`config.mk`:
```
export PLATFORM = asap7
export DESIGN_NAME = prog_loader
export DESIGN_NICKNAME = d
export VERILOG_FILES = /design/src/rtl/prog_loader.sv
export SDC_FILE = /design/constraint.sdc
export NUM_CORES = 1
export LEC_CHECK = 0
export BUFFER_PORTS_ARGS = -buffer_cell BUFx2_ASAP7_75t_R
export CORE_MARGIN = 2.5
export CORE_UTILIZATION = 45
export CORNER = BC
export DETAILED_ROUTE_END_ITERATION = 10
export GPL_TIMING_DRIVEN = 1
export PLACE_DENSITY = 0.7
export REMOVE_ABC_BUFFERS = 1
export SETUP_SLACK_MARGIN = 20.0
export SLEW_MARGIN = 20
export SYNTH_ARGS = -nofsm -noshare
export SYNTH_HDL_FRONTEND = slang
export SYNTH_SLANG_ARGS = --single-unit
export TNS_END_PERCENT = 10
```
`constraint.sdc`:
```
# times in ps, capacitances in fF
create_clock -name clk -period 280 [get_ports clk]
set_input_delay 0 -clock clk [delete_from_list [all_inputs] [get_ports clk]]
set_output_delay 0 -clock clk [all_outputs]
set_load 0.5 [all_outputs]
```
`src/rtl/prog_loader.sv`:
```
// Program loader: parses a framed byte stream (sync, base, count, words, checksum),
// writes big-endian words into core memory and releases the core on a good frame.
module prog_loader #(
  parameter int ADDR_W    = 10,
  parameter int MEM_DEPTH = 1024
) (
  input  logic              clk,
  input  logic              rst_n,
  input  logic              in_valid,
  input  logic [7:0]        in_data,
  output logic              in_ready,
  output logic              mem_we,
  output logic [ADDR_W-1:0] mem_addr,
  output logic [15:0]       mem_wdata,
  output logic              core_start,
  output logic [ADDR_W-1:0] start_pc,
  output logic              load_done,
  output logic              load_err
);

  typedef enum logic [2:0] {
    S_IDLE, S_HDR, S_DATA_HI, S_DATA_LO, S_CHK, S_DONE, S_ERR
  } state_t;

  state_t              r_state, w_state_n;
  logic                r_in_ready;
  logic [1:0]          r_hidx;
  logic [15:0]         r_base;
  logic [7:0]          r_cnt_hi;
  logic [15:0]         r_cnt;
  logic [15:0]         r_widx;
  logic [7:0]          r_hi;
  logic [7:0]          r_sum;
  logic                r_mem_we;
  logic [ADDR_W-1:0]   r_mem_addr;
  logic [15:0]         r_mem_wdata;

  logic                w_acc, w_sync, w_hdr_ok;
  logic [15:0]         w_cnt;
  logic [16:0]         w_end;

  assign w_acc    = in_valid & r_in_ready;
  assign w_sync   = (in_data == 8'hA5);
  assign w_cnt    = {r_cnt_hi, in_data};
  // 17-bit sum so a huge base+count cannot wrap back into range
  assign w_end    = {1'b0, r_base} + {1'b0, w_cnt};
  assign w_hdr_ok = ((r_base >> ADDR_W) == 16'd0) && (w_end <= 17'(MEM_DEPTH));

  always_ff @(posedge clk or negedge rst_n) begin
    if (!rst_n) r_state <= S_IDLE;
    else        r_state <= w_state_n;
  end

  always_comb begin
    w_state_n = r_state;
    if (w_acc) begin
      case (r_state)
        S_IDLE:    if (w_sync) w_state_n = S_HDR;
        S_HDR:
          if (r_hidx == 2'd3) begin
            if (!w_hdr_ok)          w_state_n = S_ERR;
            else if (w_cnt == 16'd0) w_state_n = S_CHK;
            else                    w_state_n = S_DATA_HI;
          end
        S_DATA_HI: w_state_n = S_DATA_LO;
        S_DATA_LO: w_state_n = (r_widx + 16'd1 == r_cnt) ? S_CHK : S_DATA_HI;
        S_CHK:     w_state_n = (in_data == r_sum) ? S_DONE : S_ERR;
        S_ERR:     if (w_sync) w_state_n = S_HDR;
        default:   w_state_n = r_state;
      endcase
    end
  end

  always_comb begin
    load_done  = (r_state == S_DONE);
    core_start = (r_state == S_DONE);
    start_pc   = (r_state == S_DONE) ? r_base[ADDR_W-1:0] : '0;
    load_err   = (r_state == S_ERR);
  end

  always_ff @(posedge clk or negedge rst_n) begin
    if (!rst_n) begin
      r_in_ready  <= 1'b0;
      r_hidx      <= '0;
      r_base      <= '0;
      r_cnt_hi    <= '0;
      r_cnt       <= '0;
      r_widx      <= '0;
      r_hi        <= '0;
      r_sum       <= '0;
      r_mem_we    <= 1'b0;
      r_mem_addr  <= '0;
      r_mem_wdata <= '0;
    end else begin
      r_in_ready <= (w_state_n != S_DONE);
      r_mem_we   <= 1'b0;
      if (w_acc) begin
        case (r_state)
          S_IDLE, S_ERR:
            if (w_sync) begin
              r_sum  <= '0;
              r_hidx <= '0;
            end
          S_HDR: begin
            r_sum  <= r_sum + in_data;
            r_hidx <= r_hidx + 2'd1;
            case (r_hidx)
              2'd0: r_base[15:8] <= in_data;
              2'd1: r_base[7:0]  <= in_data;
              2'd2: r_cnt_hi     <= in_data;
              default: begin
                r_cnt  <= w_cnt;
                r_widx <= '0;
              end
            endcase
          end
          S_DATA_HI: begin
            r_sum <= r_sum + in_data;
            r_hi  <= in_data;
          end
          S_DATA_LO: begin
            r_sum       <= r_sum + in_data;
            r_mem_we    <= 1'b1;
            r_mem_wdata <= {r_hi, in_data};
            r_mem_addr  <= r_base[ADDR_W-1:0] + r_widx[ADDR_W-1:0];
            r_widx      <= r_widx + 16'd1;
          end
          default: ;
        endcase
      end
    end
  end

  assign in_ready  = r_in_ready;
  assign mem_we    = r_mem_we;
  assign mem_addr  = r_mem_addr;
  assign mem_wdata = r_mem_wdata;

endmodule

```
After elaboration in Yosys (flattened, before gate mapping)
Index checks and enable logic that the tools add are counted.
Storage, ports and cells
  word-level logic and storage cells: 73
  output and inout bits: 41
  register bits after elaboration: 105
  input bits: 11
Operators by class
  eq/ne operators: 15
  muxes and demuxes: 17
  magnitude comparators: 1
  reduce and logical (&&, ||, !) cells: 20
  add/subtract/negate cells: 5
  bitwise operators: 2
Operators by type and width (number)
  $logic_not A16 Y1: 2
  $pmux W16 S2: 1
  $reduce_and A3 Y1: 7
  $mux W3: 6
  $add A16 B16 Y17: 1
  $le A17 B11 Y1 const B: 1
  $add A16 B1 Y16 const B: 1
  $eq A16 B16 Y1: 1
  $mux W16: 1
  $pmux W8 S2: 1
  $pmux W3 S5: 1
  $add A10 B10 Y10: 1
  $mux W10: 1
  $eq A3 B3 Y1 const B: 3
  $add A8 B8 Y8: 1
  $eq A8 B8 Y1: 1
  $eq A8 B8 Y1 const B: 1
  $mux W8: 1
  $eq A3 B2 Y1 const B: 2
  $reduce_bool A2 Y1: 3
  $reduce_or A3 Y1: 2
  $eq A2 B2 Y1 const B: 2
  $mux W2: 2
  $pmux W2 S2: 1
  14 further kinds: 16

Longest topological paths before layout
Gate-level depths: netlist (run 1).
  depth after elaboration: 8
  gate-level depth with buffers: 14

Least setup slack after synthesis (run 1)
No wires, ideal clock.
  path kind: reg2reg
  start: reg r_widx[6]
  end: reg r_in_ready (netlist: in_ready)
  setup time: 6.1 ps
  slack: -20.8 ps
  stages on the path, launching flop included: 11
  period minus slack after synthesis: 300.8 ps
  data arrival time: 294.7 ps
  cell sequence: DFFASRHQNx1 BUFx6f OR4x2 OR4x2 XNOR2x2 AND4x2 NAND3x1 OR5x1 AND3x1 AO22x1 OR4x2
Between the ends
  cells in the longest elaborated chain, start to end: 6
Ends and longest elaborated chain
  from (decl): line 31  | logic [15:0] r_widx;
  from (signal assigned): line 126  | r_widx <= r_widx + 16'd1;
  $add A16 B1 Y16: line 66  | S_DATA_LO: w_state_n = (r_widx + 16'd1 == r_cnt) ? S_CHK : S_DATA_HI;
  $eq A16 B16 Y1: line 66
  $mux W3: line 66
  $pmux W3 S5: line 57  | case (r_state)
  $mux W3: line 56  | if (w_acc) begin
  $ne A3 B3 Y1: line 95  | r_in_ready <= (w_state_n != S_DONE);
  to (signal assigned): line 95
  to (decl): line 26  | logic r_in_ready;
No other way between the ends.
A chain may end at the register's enable or synchronous reset.

Worst setup path after layout (run 1)
  start: reg r_widx[0]
  end: reg r_in_ready (netlist: in_ready)
Same word-level chain as after synthesis.

==> results of run 1 <==
[flip-flops by register name, summed over array words and instances (netlist names)]
name,cells
mem_wdata,16
r_hi,8
r_cnt_hi,8
r_base,16
in_ready,1
r_state,3
mem_we,1
r_cnt,16
r_hidx,2
mem_addr,10
r_widx,16
r_sum,8
[final cells by class]
cell class / instances / area share
multi-input combinational: 552 / 0.474
sequential: 105 / 0.302
timing repair buffer: 190 / 0.120
tie: 105 / 0.0348
inverter: 87 / 0.0293
tap: 114 / 0.0252
clock inverter: 7 / 0.00817
clock buffer: 9 / 0.00696
[cells in the mapped netlist, types with 6 or more instances]
cell type,count,area share
DFFASRHQNx1,105,0.36
MAJx2,19,0.022
OR4x1,7,0.0064
OAI21x1,23,0.024
AOI21x1,9,0.0095
BUFx2,47,0.031
AO32x1,8,0.0084
OR3x1,24,0.019
AND4x1,12,0.011
FAx1,9,0.017
XOR2x2,31,0.045
AND3x1,37,0.029
NAND2x1,61,0.048
AO22x1,6,0.0071
AO21x1,64,0.050
OA31x2,7,0.014
XNOR2x2,40,0.058
INVx1,85,0.033
AND2x2,30,0.024
OR2x2,16,0.013
NOR2x1,41,0.032
OA211x2,8,0.0084
OA21x2,52,0.048
[cells in the final DEF (no fill, tap or decap), drive strengths merged, types with 4 or more instances in the layout]
cell and instances:
OR3 26, AO21 64, AND3 37, NAND2 61
INV 92, OAI21 23, AND2 30, OAI22 4
AO32 8, FA 9, NOR2 42, OA21 52
XOR2 31, NOR3 5, OA211 8, AOI211 5
OA31 7, BUF 199, DFFASRHQN 105, TIEHI 105
AND5 6, OR4 11, AOI21 9, AO22 6
XNOR2 40, MAJ 19, OR2 17, NAND3 5
AND4 13
[critical path, delay by kind of cell (launching register included)]
kind / cells / cell delay (ps)
and+or+nand+nor: 8 / 200
DFF: 1 / 54
AOI/OAI and AO/OA: 1 / 28
[power by group]
group / switching (W) / internal [W] / leakage, nW / total [W]
Sequential: 0 / 0.000411 / 12.4 / 0.000411
Clock: 0.000222 / 0.0000988 / 1.24 / 0.000320
Combinational: 0.0000656 / 0.0000435 / 74.2 / 0.000109
Total: 0.000287 / 0.000554 / 87.9 / 0.000841
[per-layer routing]
layer	GRT usage	part of all wire
M2	0.168	0.37
M6	0	0
M4	0.0153	0.12
M3	0.145	0.50
M5	0.00921	0.014
M7	0	0
[path summary, 6_finish.rpt]
check                                           start                        end  slack (ps)
worst max-delay path            r_widx[0]$_DFFE_PN0P_         in_ready$_DFF_PN0_         -16
worst min-delay path                         in_valid      r_hidx[1]$_DFFE_PN0P_           4
worst max register to register  r_widx[0]$_DFFE_PN0P_         in_ready$_DFF_PN0_         -16
worst min register to register  r_cnt[13]$_DFFE_PN0P_      r_cnt[13]$_DFFE_PN0P_          43
max in group asynchronous                       rst_n  mem_wdata[15]$_DFFE_PN0P_         223
min in group asynchronous                       rst_n   mem_wdata[4]$_DFFE_PN0P_           5
[cells by family after synthesis]
kind of cell | after synthesis | share of synthesized area
AO/OA/AOI/OAI | 198 | 0.204
XOR/XNOR | 71 | 0.103
adder cells (fa/ha/maj) | 28 | 0.0390
buffers and inverters | 145 | 0.0784
flip-flops | 105 | 0.358
other | 1 | 0.000394
AND/OR/NAND/NOR | 255 | 0.218
[metrics by stage]
stage | setup slack, ps | cells
final | -15.6 | 1169
after global routing | -26.3 | 1169
after CTS | -14.6 | 1168
after detailed placement | -13.1 | 1118
after global placement | -12.0 | 1118
after floorplan | -69.6 | 849
[repair_timing]
| item | in CTS | in global routing |
|---|---|---|
| pin swaps | 7 | 14 |
| hold endpoints to repair | 88 | 1 |
| gates resized for setup | 1 | 5 |
| endpoints found under the setup margin | 12 | 38 |
| hold buffers | 34 | 1 |
==> flow_summary.ini, run 1 <==
[outcome]
outcome = complete, but fails checks
violations = setup timing

[setup_path]
arrival_ps = 336
worstSetupStartpointType = flop
cp_common_cell = OR4x2
crit_path_end_kind = flop
crit_slowest_cell = DFFASRHQNx1
reg2reg_depth = 9
critical_path_class = flop to flop
crit_path_max_incr_delay_ps = 54
worstPathRequired_ps = 320
path_max_fanout = 7
path_cells = OR4x2, OR3x2, OR3x1, OA211x2, NAND3x1, OR5x1, AND3x1, AND5x1, OR4x2

[synthesis]
synth_area_um2 = 111
synth_seq_cells = 105
synth_area_per_cell_um2 = 0.138
synth_cell_types = 49
syn_inst = 803
ys_warn_count = 1
synth_top_flop_cell = DFFASRHQNx1
ys_seq_area_frac = 0.358
ys_async_sr_fraction = 1.00

[routing]
route.m3.wl_um = 1260
ant_nets = 0
num_vias = 8134
routed_wl_um = 2510
wl_m2_um = 928
wire_per_inst_um = 2.15
firstDrtPassIters = 3
routed_via_density = 6.96
drc = 0
wl_m4_um = 289
first_iter_violations = 213

[power]
power_per_cell_area_nw_per_um2 = 6370
finalPower_w = 0.000841
max-vdd-ir-drop_mv = 3.83
total_leakage_power_nw = 87.9

[cells_and_area]
drive_gt1_frac = 0.410
nets = 1070
n_fill_cell = 1262
register_area_um2 = 39.8
final_area_um2 = 132
diodes = 0
multi_input_area_um2 = 62.6
final_core_util = 0.548
syn2layout_area_growth_pct = 18.8

[clocking]
ctsLongestPathBuffers = 2
root_buffer = BUFx4
cts_made_buffers = 9
cts_tree = built
cts_num_sinks = 105
clk_latency_ps = 52
cts-htree-levels = 3
postCtsSetupRepairBufs = 0
clkTransAtPathRegs_ps = 27

[global_route]
overflow = 0
grt_max_degree = 53
grt_pass1_vias = 7282
grt_pass1_wl_um = 3900
grt_usage = 0.0700

[floorplanning]
die_w_um = 20.7
row_count = 57
ios = 52
floorplan.initialDensity = 0.461
dieArea_um2 = 429
die_height_um = 20.7
coreArea_um2 = 241

[flow_run]
cap_violations = 0

[min_path]
whs_path_depth = 5
hold_class = primary input to flop

[sta]
fin_crit_ps = 296
timing.slew.headroom = 0.626
finalSetupTns_ps = -51.5
hold_slack_ps = 3.71
timing.fmax_mhz = 3380
hold_viol = 0
skew_ps = 4.79
period_share = 1.06
setup_ws_ps = -15.6
maxSlewViolCount = 0
finalSetupViolCount = 6
tightest_slew_ps = 120
grt_setup_unrepaired = true

[place]
place_area_um2 = 127
dp_hpwl_um = 1900
gp_congestion = 0.597
port-buffer-count = 51
Note: power is estimated with default switching activity, not from simulation.
==> run 2: changes to the inputs <==
--- a/config.mk
+++ b/config.mk
@@ -11,7 +11,7 @@
 export CORNER = BC
 export DETAILED_ROUTE_END_ITERATION = 10
 export GPL_TIMING_DRIVEN = 1
-export PLACE_DENSITY = 0.7
+export PLACE_DENSITY = 0.68
 export REMOVE_ABC_BUFFERS = 1
 export SETUP_SLACK_MARGIN = 20.0
 export SLEW_MARGIN = 20
==> constraint.sdc (replaced) <==
# times in ps, capacitances in fF
create_clock -name clk -period 315 [get_ports clk]
set_input_delay 0 -clock clk [delete_from_list [all_inputs] [get_ports clk]]
set_output_delay 0 -clock clk [all_outputs]
set_load 0.5 [all_outputs]
==> run 2 against run 1 <==
Against the previous run: the run now ends clean; cell area shrank 3.4%; power shrank 9.6%; critical path depth grew 2; combinational power shrank 16%; worst setup slack gained 30 ps.
==> flow_summary.ini, run 2 (synthesized netlist as in run 1, its figures left out) <==
[floorplanning]
dieArea_um2 = 429
ios = 52
floorplan.initialDensity = 0.461
row_count = 57
die_height_um = 20.7
coreArea_um2 = 241
die_w_um = 20.7

[routing]
wire_per_inst_um = 2.23
wl_m4_um = 225
ant_nets = 0
route.m3.wl_um = 1290
routed_wl_um = 2490
firstDrtPassIters = 4
routed_via_density = 7.10
drc = 0
wl_m2_um = 941
num_vias = 7944
first_iter_violations = 187

[global_route]
grt_max_degree = 45
grt_pass1_wl_um = 3830
overflow = 0
grt_usage = 0.0691
grt_pass1_vias = 7126

[setup_path]
r2r-end = in_ready$_DFF_PN0_
reg2reg_depth = 11
path_max_fanout = 4
r2r_setup_slack_ps = 14
worstPathRequired_ps = 363
crit_path_end_kind = flop
worstSetupStartpointType = flop
arrival_ps = 349
critical_path_class = flop to flop
worstReg2RegStart = r_widx[1]$_DFFE_PN0P_

[power]
total_leakage_power_nw = 82.2
power_per_cell_area_nw_per_um2 = 5960
finalPower_w = 0.000760
max-vdd-ir-drop_mv = 3.48

[sta]
fin_crit_ps = 301
timing.fmax_mhz = 3320
period_share = 0.955
timing.slew.headroom = 0.651
hold_viol = 0
finalSetupTns_ps = 0
finalSetupViolCount = 0
hold_slack_ps = 2.15
tightest_slew_ps = 112
grt_setup_unrepaired = true
maxSlewViolCount = 0
skew_ps = 4.28

[min_path]
whs_path_depth = 4
min_delay_worst_endpoint = mem_wdata[3]$_DFFE_PN0P_
worstHoldStart = in_data[3]
hold_class = primary input to flop

[clocking]
cts_made_buffers = 9
cts_num_sinks = 105
ctsLongestPathBuffers = 2
clk_latency_ps = 53
cts_tree = built
clkTransAtPathRegs_ps = 27
cts-htree-levels = 3
root_buffer = BUFx4

[cells_and_area]
layout_common_cells = DFFASRHQNx1, TIEHIx1, INVx1
nets = 1020
finalNonFillerCells = 1119
syn2layout_area_growth_pct = 14.8
n_fill_cell = 1293
diodes = 0
drive_gt1_frac = 0.379

[place]
placed_cells = 1066
port-buffer-count = 51
dp_hpwl_um = 1880
gp_congestion = 0.588

[outcome]
outcome = finished, final reports clean

[flow_run]
cap_violations = 0
run 2: repair_timing:
action / in CTS / in global routing
pin swaps: 5 / 0
endpoints found under the hold margin: 103 / 0
setup buffers: 7 / 0
gates resized for setup: 1 / 0
hold buffers: 30 / 0
setup endpoints to repair: 5 / 4
run 2: metrics by stage:
stage	area [um^2]	setup WS (ps)	utilization
after floorplan	111	-34.6	-
after global placement	122	11.2	0.508
after detailed placement	122	9.06	0.508
after CTS	127	16.4	0.529
after global routing	127	6.59	0.529
final	127	14.1	0.529
run 2: how the worst max path moves through the flow:
stage	from	end	slack [ps]	depth (start not counted)
global route	r_sum[0]$_DFFE_PN0P_	r_sum[7]$_DFFE_PN0P_	7	14
finish	r_widx[1]$_DFFE_PN0P_	in_ready$_DFF_PN0_	14	11
detailed placement	r_widx[1]$_DFFE_PN0P_	in_ready$_DFF_PN0_	9	10
CTS	r_widx[1]$_DFFE_PN0P_	in_ready$_DFF_PN0_	16	11
floorplan	r_state[2]$_DFF_PN0_	r_widx[11]$_DFFE_PN0P_	-35	7
global placement	r_widx[1]$_DFFE_PN0P_	mem_addr[9]$_DFFE_PN0P_	11	12
run 2: cell type report:
type | instances | area [um^2] | share of cell area
inverters | 87 | 3.86 | 0.0303
well taps | 114 | 3.32 | 0.0261
multi-input cells | 552 | 62.5 | 0.491
flip-flops and latches | 105 | 39.8 | 0.312
clock inverters | 6 | 1.04 | 0.00812
clock buffers | 10 | 1.15 | 0.00903
repair buffers | 140 | 11.2 | 0.0877
tie cells | 105 | 4.59 | 0.0360
run 2: worst max-delay path, stage by stage (launching register included):
cell	delay [ps]
DFFASRHQNx1	53
BUFx3	20
BUFx3	15
OR3x1	24
XNOR2x2	22
AND4x1	22
AND4x1	26
NAND3x1	10
OR5x1	33
AND3x1	15
AO22x1	22
OR4x2	32
run 2: metal layers:
metal	up-vias	global-route usage	share of wire
M1	2959	-	-
M2	4527	0.160	0.38
M3	409	0.148	0.52
M4	49	0.0140	0.090
M5	0	0.0108	0.014
M6	0	0	0
M7	-	0	0
run 2: report_power, final:
group | total [W] | internal [W] | switching (W)
clock | 0.000303 | 0.000108 | 0.000195
sequential | 0.000366 | 0.000366 | 0
combinational | 0.0000913 | 0.0000337 | 0.0000576
total | 0.000760 | 0.000508 | 0.000252
